### src/rtl/alu_op_sequencer.sv
// Single-issue micro-sequencer that drives cpu_top's register file and 74181 ALU controls.
// Optional carry chaining (ADC/SBC from flag_c) is enabled by defining ALU_SEQ_CARRY_CHAIN_EN.
module alu_op_sequencer #(
   parameter int unsigned DATA_WIDTH = 16,
   parameter int unsigned NUM_REGS   = 8,
   parameter int unsigned ADDR_WIDTH = $clog2(NUM_REGS)
) (
   input  logic                  clk,
   input  logic                  reset,
   input  logic                  instr_valid,
   output logic                  instr_ready,
   input  logic [3:0]            instr_comm,
   input  logic                  instr_mode,
   input  logic                  instr_cin,
   input  logic                  instr_bsel,
   input  logic [ADDR_WIDTH-1:0] instr_ra,
   input  logic [ADDR_WIDTH-1:0] instr_rb,
   input  logic [ADDR_WIDTH-1:0] instr_rd,
   input  logic [DATA_WIDTH-1:0] instr_imm,
   input  logic                  instr_wb,
   input  logic                  instr_use_carry,
   output logic [ADDR_WIDTH-1:0] reg_read_addr1,
   output logic [ADDR_WIDTH-1:0] reg_read_addr2,
   output logic                  reg_write_enable,
   output logic [ADDR_WIDTH-1:0] reg_write_addr,
   output logic [DATA_WIDTH-1:0] reg_write_data,
   output logic [3:0]            alu_comm,
   output logic                  alu_mode,
   output logic                  alu_cin,
   output logic                  b_source_sel,
   output logic [DATA_WIDTH-1:0] alu_b_imm,
   input  logic [DATA_WIDTH-1:0] alu_result,
   input  logic                  alu_cout,
   output logic                  busy,
   output logic                  done,
   output logic [DATA_WIDTH-1:0] result,
   output logic                  flag_c,
   output logic                  flag_z
);

   typedef enum logic [1:0] {
      S_IDLE = 2'd0,
      S_EXEC = 2'd1,
      S_WB   = 2'd2
   } state_t;

   state_t state;
   logic   wb_q;
   logic   eff_cin;
   logic   accept;

   // Logical carry-in before the 74181 active-low inversion
`ifdef ALU_SEQ_CARRY_CHAIN_EN
   assign eff_cin = instr_use_carry ? flag_c : instr_cin;
`else
   logic unused_use_carry;
   assign unused_use_carry = instr_use_carry;
   assign eff_cin          = instr_cin;
`endif

   assign accept         = instr_valid && instr_ready;
   assign reg_write_data = result;

   always_ff @(posedge clk or posedge reset) begin
      if (reset) begin
         state            <= S_IDLE;
         instr_ready      <= 1'b1;
         busy             <= 1'b0;
         done             <= 1'b0;
         wb_q             <= 1'b0;
         reg_read_addr1   <= '0;
         reg_read_addr2   <= '0;
         reg_write_addr   <= '0;
         reg_write_enable <= 1'b0;
         alu_comm         <= 4'd0;
         alu_mode         <= 1'b0;
         alu_cin          <= 1'b1;
         b_source_sel     <= 1'b0;
         alu_b_imm        <= '0;
         result           <= '0;
         flag_c           <= 1'b0;
         flag_z           <= 1'b0;
      end else begin
         done <= 1'b0;
         case (state)
            S_IDLE: begin
               if (accept) begin
                  reg_read_addr1 <= instr_ra;
                  reg_read_addr2 <= instr_rb;
                  reg_write_addr <= instr_rd;
                  alu_comm       <= instr_comm;
                  alu_mode       <= instr_mode;
                  alu_cin        <= ~eff_cin;
                  b_source_sel   <= instr_bsel;
                  alu_b_imm      <= instr_imm;
                  wb_q           <= instr_wb;
                  instr_ready    <= 1'b0;
                  busy           <= 1'b1;
                  state          <= S_EXEC;
               end
            end
            // ALU has settled for a full cycle on the latched controls
            S_EXEC: begin
               result           <= alu_result;
               flag_z           <= (alu_result == '0);
               flag_c           <= alu_mode ? 1'b0 : alu_cout;
               reg_write_enable <= wb_q;
               done             <= 1'b1;
               state            <= S_WB;
            end
            S_WB: begin
               reg_write_enable <= 1'b0;
               instr_ready      <= 1'b1;
               busy             <= 1'b0;
               state            <= S_IDLE;
            end
            default: begin
               reg_write_enable <= 1'b0;
               instr_ready      <= 1'b1;
               busy             <= 1'b0;
               state            <= S_IDLE;
            end
         endcase
      end
   end

endmodule

### config.mk
export PLATFORM = ihp-sg13g2
export DESIGN_NAME = alu_op_sequencer
export DESIGN_NICKNAME = d
export VERILOG_FILES = /design/src/rtl/alu_op_sequencer.sv
export SDC_FILE = /design/constraint.sdc
export NUM_CORES = 1
export LEC_CHECK = 0
export BUFFER_PORTS_ARGS = -buffer_cell sg13g2_buf_2
export CAP_MARGIN = 20
export CORE_UTILIZATION = 42
export DETAILED_ROUTE_END_ITERATION = 8
export GPL_ROUTABILITY_DRIVEN = 0
export PLACE_DENSITY = 0.77
export SKIP_CTS_REPAIR_TIMING = 1
export SYNTH_ARGS = -nofsm -noshare
export SYNTH_HDL_FRONTEND = slang
export SYNTH_SLANG_ARGS = --single-unit
### constraint.sdc
create_clock -name clk -period 1.6 [get_ports clk]
set_clock_uncertainty 0.2 [all_clocks]
set_input_delay 0.16 -clock clk [delete_from_list [all_inputs] [get_ports clk]]
set_output_delay 0.16 -clock clk [all_outputs]
set_load 0.02 [all_outputs]
==> results of run 1 <==
==> logic make-up after synthesis <==
kind of cell,synth area share
multiplexers,0.221
AND/OR/NAND/NOR,0.0356
AO/OA/AOI/OAI,0.00429
flip-flops,0.661
buffers and inverters,0.0781
==> worst max path at each step <==
| stage | startpoint | to | slack [ps] | cells past startpoint |
|---|---|---|---|---|
| floorplan | reset | alu_b_imm[0] | 30 | 1 |
| global placement | state[0] | alu_b_imm[8] | 310 | 5 |
| detailed placement | state[0] | alu_b_imm[13] | 290 | 5 |
| CTS | state[0] | alu_b_imm[4] | 270 | 5 |
| global route | state[0] | alu_b_imm[13] | 200 | 5 |
| finish | state[0] | alu_b_imm[13] | 290 | 5 |
==> through the flow <==
stage	cell area, um2	hold WS [ps]	total power [uW]
after floorplan	4230	74.3	4120
after global placement	5200	89.0	4800
after detailed placement	5200	100	4830
after CTS	5630	-195	6010
after global routing	6480	124	6330
final	6480	106	6080
==> where the power goes <==
part           total, uW  switching, uW  internal (uW)
clock               1170            405            764
sequential          3080            255           2830
combinational       1830            917            909
==> layer usage <==
layer / share of wire / GRT usage / vias up
Metal5: 0 / 0 / -
Metal4: 0.021 / 0 / 0
Metal3: 0.46 / 0.118 / 45
Metal2: 0.52 / 0.138 / 870
Metal1: - / - / 936
==> cell type report <==
type / count / area share
multi-input cells: 67 / 0.170
clock inverters: 7 / 0.00588
flip-flops and latches: 57 / 0.431
repair buffers: 194 / 0.330
inverters: 3 / 0.00252
clock buffers: 17 / 0.0605
==> cells in the final DEF (no fill, tap or decap) <==
cell           instances
nand2b_1               3
nor3_2                 1
buf_8                 17
nor4_1                 4
a21oi_1                2
buf_2                124
mux2_2                 5
and4_1                 1
dlygate4sd3_1         52
mux2_1                46
inv_1                 10
dfrbpq_1              57
buf_1                 15
nor2b_1                3
nand2_1                1
buf_4                  3
nand2b_2               1
==> registers in the layout, summed over array words and instances (netlist names) <==
signal / cells
busy: 1
reg_write_addr: 3
instr_ready: 1
reg_write_data: 16
b_source_sel: 1
alu_cin: 1
state: 2
alu_comm: 4
reg_write_enable: 1
flag_z: 1
flag_c: 1
done: 1
reg_read_addr1: 3
reg_read_addr2: 3
wb_q: 1
alu_b_imm: 16
alu_mode: 1
==> worst register-to-register path: stages (launching register included) <==
cell	delay (ps)
dfrbpq_1	200
nand2b_2	130
nor3_2	80
buf_4	150
buf_1	220
mux2_1	210
==> synthesized netlist by cell type <==
| cell | instances |
|---|---|
| nand2b_1 | 3 |
| nor2b_1 | 3 |
| a21oi_1 | 2 |
| inv_1 | 3 |
| nor3_2 | 1 |
| mux2_2 | 5 |
| nor4_1 | 4 |
| buf_16 | 3 |
| mux2_1 | 46 |
| buf_1 | 16 |
| buf_8 | 2 |
| and4_1 | 1 |
| nand2b_2 | 1 |
| nand2_1 | 1 |
| dfrbpq_1 | 57 |
| buf_4 | 1 |
==> impl_metrics.tcl, run 1 <==
set metrics [dict create \
    reg2reg_depth 5 \
    antenna_found_initial 0 \
    root_buffer "buf_4" \
    die_x_um 135 \
    status "finished, violations left" \
    period_share 0.820 \
    drv_fanout 1 \
    hold_viol 0 \
    ant_nets 0 \
    synth_top_cells_by_area "dfrbpq_1, mux2_1, buf_16, buf_1, mux2_2" \
    slew_viol_final 0 \
    maxSlewHeadroom 0.907 \
    totalWireLength_um 10500 \
    cp_data_arrival_time_ps 1320 \
    multi_input_area_um2 1100 \
    synth_seq_area_share 0.661 \
    min_from "busy" \
    synth_seq_cells 57 \
    clock.fmax_mhz 763 \
    io_buffers 122 \
    place_hpwl_um 6780 \
    cp_max_fo 8 \
    yosysTopAreaCell "dfrbpq_1" \
    syn-num-nets 203 \
    pin_count 124 \
    hold_end "busy" \
    rows 26 \
    hp-class "reg -> reg" \
    avgViaCountPerCell 5.37 \
    critPathKind "reg -> reg" \
    start_util 0.431 \
    drtPass1Iterations 4 \
    wl_metal2_um 5440 \
    fin_crit_ps 1310 \
    grt_pass1_vias 1725 \
    synthDominantCellAreaShare 0.661 \
    insertion_delay_ps 320 \
    failed_checks "max-fanout violations" \
    worst_slew_pin_slew_ps 233 \
    tapCellCount 0 \
    drt_iter0_markers 81 \
    grt_use_total 0.0638 \
    fillers 442 \
    leakage_uw 0.273 \
    finalNonFillerCells 345 \
    n_antenna_cell 0 \
    r2r_end "alu_b_imm[13]" \
    maxCapViolCount 0 \
    ir_drop_mv 6.42 \
    rsz0062_at_grt "false" \
    metal4_wirelength_um 217 \
    ctsLongestPathBuffers 2 \
    num_vias 1851 \
    grt_pass1_wl_um 12200 \
    cts_tree "done" \
    grt-ovfl-total 0 \
    core_um2 9810 \
    cp_top_family "buffers and inverters" \
    slowest_stage "buf_1" \
    max_stage_delay_ps 220 \
    setup.worst_path.start_class "register" \
    critPathBufInv 2 \
    yosys_warnings 1 \
    hold_path_depth 2 \
    cts_max_level 4 \
    dp_slack_ps 294 \
    power_density_nw_per_um2 939 \
    grt_max_degree 17 \
    rrSetupSlack_ps 290 \
    synth_cell_type_count 16 \
    drive_gt1_frac 0.438 \
    r2r_start "state[0]" \
    worstPathRequired_ps 1610 \
    fin_tns_setup_ps 0 \
    setup_violations 0 \
    nNetsFinal 394 \
    die_h_um 135 \
    cp-end-kind "register" \
    final_util 0.660 \
    numCtsBuffers 17 \
    drcViolationCount 0 \
    wl_metal3_um 4870 \
    placed_cells 269 \
    cts.sinks 57 \
    worst_slack_ps 289 \
    area_delta_synth_final_pct 53.3 \
    regArea_um2 2790 \
    netlist_instances 149 \
    crit_path_cell_trace "nand2b_2, nor3_2, buf_4, buf_1, mux2_1" \
    dieArea_um2 18300 \
    wire_per_inst_um 30.5 \
    postSynthAreaPerCell_um2 28.4 \
    netlist_area_um2 4230 \
    clkTransAtPathRegs_ps 30 \
]
(Power assumes the default switching activity.)
==> inputs of run 2 (changes only) <==
==> constraint.sdc (replaced) <==
create_clock -name clk -period 1.2 [get_ports clk]
set_clock_uncertainty 0.2 [all_clocks]
set_input_delay 0.12 -clock clk [delete_from_list [all_inputs] [get_ports clk]]
set_output_delay 0.12 -clock clk [all_outputs]
set_load 0.02 [all_outputs]
==> run 2 against run 1 <==
  * The flow still finishes with violations (max-fanout violations)
  * Largest cell class unchanged
  * Sequential share of layout area down 1.0 points
  * Maximum frequency up 14%
  * Worst hold slack improved by 1.8 ps
  * Critical endpoint is now alu_b_imm[7]
  * Routed wire length down 1.9%
  * Utilization increased by 1.6 points
  * Register-to-register slack worse by 240 ps
  * Clock-buffer cell count stayed put
==> impl_metrics.tcl, run 2 (synthesis gave the netlist of run 1 again) <==
set metrics [dict create \
    status "finished, violations left" \
    failed_checks "max-fanout violations" \
    tapCellCount 0 \
    slew_viol_final 0 \
    totalWireLength_um 10300 \
    multi_input_area_um2 1110 \
    numCtsBuffers 17 \
    layout_commonest_cell "buf_2" \
    worstPathRequired_ps 1210 \
    area_delta_synth_final_pct 57.0 \
    die_x_um 135 \
    period_share 0.961 \
    pin_count 124 \
    whs_ps 108 \
    metal4_wirelength_um 130 \
    fin_crit_ps 1150 \
    critPathKind "reg -> reg" \
    cp_data_arrival_time_ps 1160 \
    core_um2 9810 \
    regArea_um2 2790 \
    ctsLongestPathBuffers 2 \
    avgViaCountPerCell 5.14 \
    cts_max_level 4 \
    wl_metal2_um 5230 \
    root_buffer "buf_4" \
    worst_slack_ps 46.4 \
    hold_viol 0 \
    ir_drop_mv 12.5 \
    n_antenna_cell 0 \
    worst_slew_pin_slew_ps 236 \
    finalNonFillerCells 348 \
    slowest_stage "dfrbpq_1" \
    drt_iter0_markers 78 \
    power_density_nw_per_um2 1240 \
    fin_area_um2 6630 \
    place_hpwl_um 6920 \
    crit_path_cell_trace "nand2b_2, nor3_2, buf_2, buf_8, buf_16, mux2_1" \
    maxCapViolCount 0 \
    cts.sinks 57 \
    start_util 0.431 \
    grt_pass1_vias 1808 \
    layout_common_cells "buf_2, dfrbpq_1, dlygate4sd3_1" \
    io_buffers 122 \
    maxSlewHeadroom 0.906 \
    grt_use_total 0.0670 \
    dpl-instance-area_um2 5270 \
    rows 26 \
    placed_cells 269 \
    grt-ovfl-total 0 \
    drcViolationCount 0 \
    hp-class "reg -> reg" \
    leakage_uw 0.269 \
    grt_max_degree 17 \
    setup.worst_path.start_class "register" \
    fillers 425 \
    num_vias 1788 \
    wire_per_inst_um 29.7 \
    max_stage_delay_ps 170 \
    rsz0062_at_grt "true" \
    clock.fmax_mhz 867 \
    drv_fanout 1 \
    insertion_delay_ps 330 \
    drtPass1Iterations 4 \
    wl_metal3_um 4960 \
    final_util 0.676 \
    antenna_found_initial 0 \
    cts_tree "done" \
    nNetsFinal 397 \
    dieArea_um2 18300 \
    grt_pass1_wl_um 12600 \
    ant_nets 0 \
    drive_gt1_frac 0.466 \
    cp-end-kind "register" \
    dp_slack_ps -18.0 \
    die_h_um 135 \
    cp_max_fo 8 \
    clkTransAtPathRegs_ps 30 \
    setup_violations 0 \
]
==> run 2: changes by cell type in the layout (fill, tap and decap cells not counted), sizes merged <==
| cell | delta |
|---|---|
| buf | +3 |
==> run 2: worst paths after layout <==
kind,start,end,slack (ps),depth (start not counted)
min reg2reg,reg_write_enable,reg_write_enable,110,2
min in group asynchronous,reset,alu_b_imm[1],240,3
max in group asynchronous,reset,flag_z,220,5
max,state[0],alu_b_imm[7],50,6
min,reg_write_enable,reg_write_enable,110,2
max reg2reg,state[0],alu_b_imm[7],50,6
==> run 2: final cells by class <==
class / count / area share
repair buffers: 197 / 0.345
inverters: 3 / 0.00274
multi-input cells: 67 / 0.167
flip-flops and latches: 57 / 0.421
clock buffers: 17 / 0.0591
clock inverters: 7 / 0.00574
==> run 2: critical path: cells and delay by family, from the launching register on <==
family | cells | cell delay (ps)
muxes | 1 | 160
buffers and inverters | 3 | 270
and+or+nand+nor | 2 | 230
DFF | 1 | 170
==> run 2: metrics by stage <==
step	total power, uW	setup TNS (ps)
floorplan	5490	0
global placement	6430	0
detailed placement	6470	-86.8
CTS	8070	-189
global route	8560	-42.6
finish	8200	0
==> run 2: per-layer routing <==
metal,share of wire,global-route usage,up-vias
Metal1,-,-,947
Metal2,0.51,0.143,821
Metal3,0.48,0.126,20
Metal4,0.013,0,0
Metal5,0,0,-
==> run 2: power by group <==
group	internal (uW)	switching, uW
logic	1260	1230
clock network	1020	563
registers	3770	352
total	6060	2150
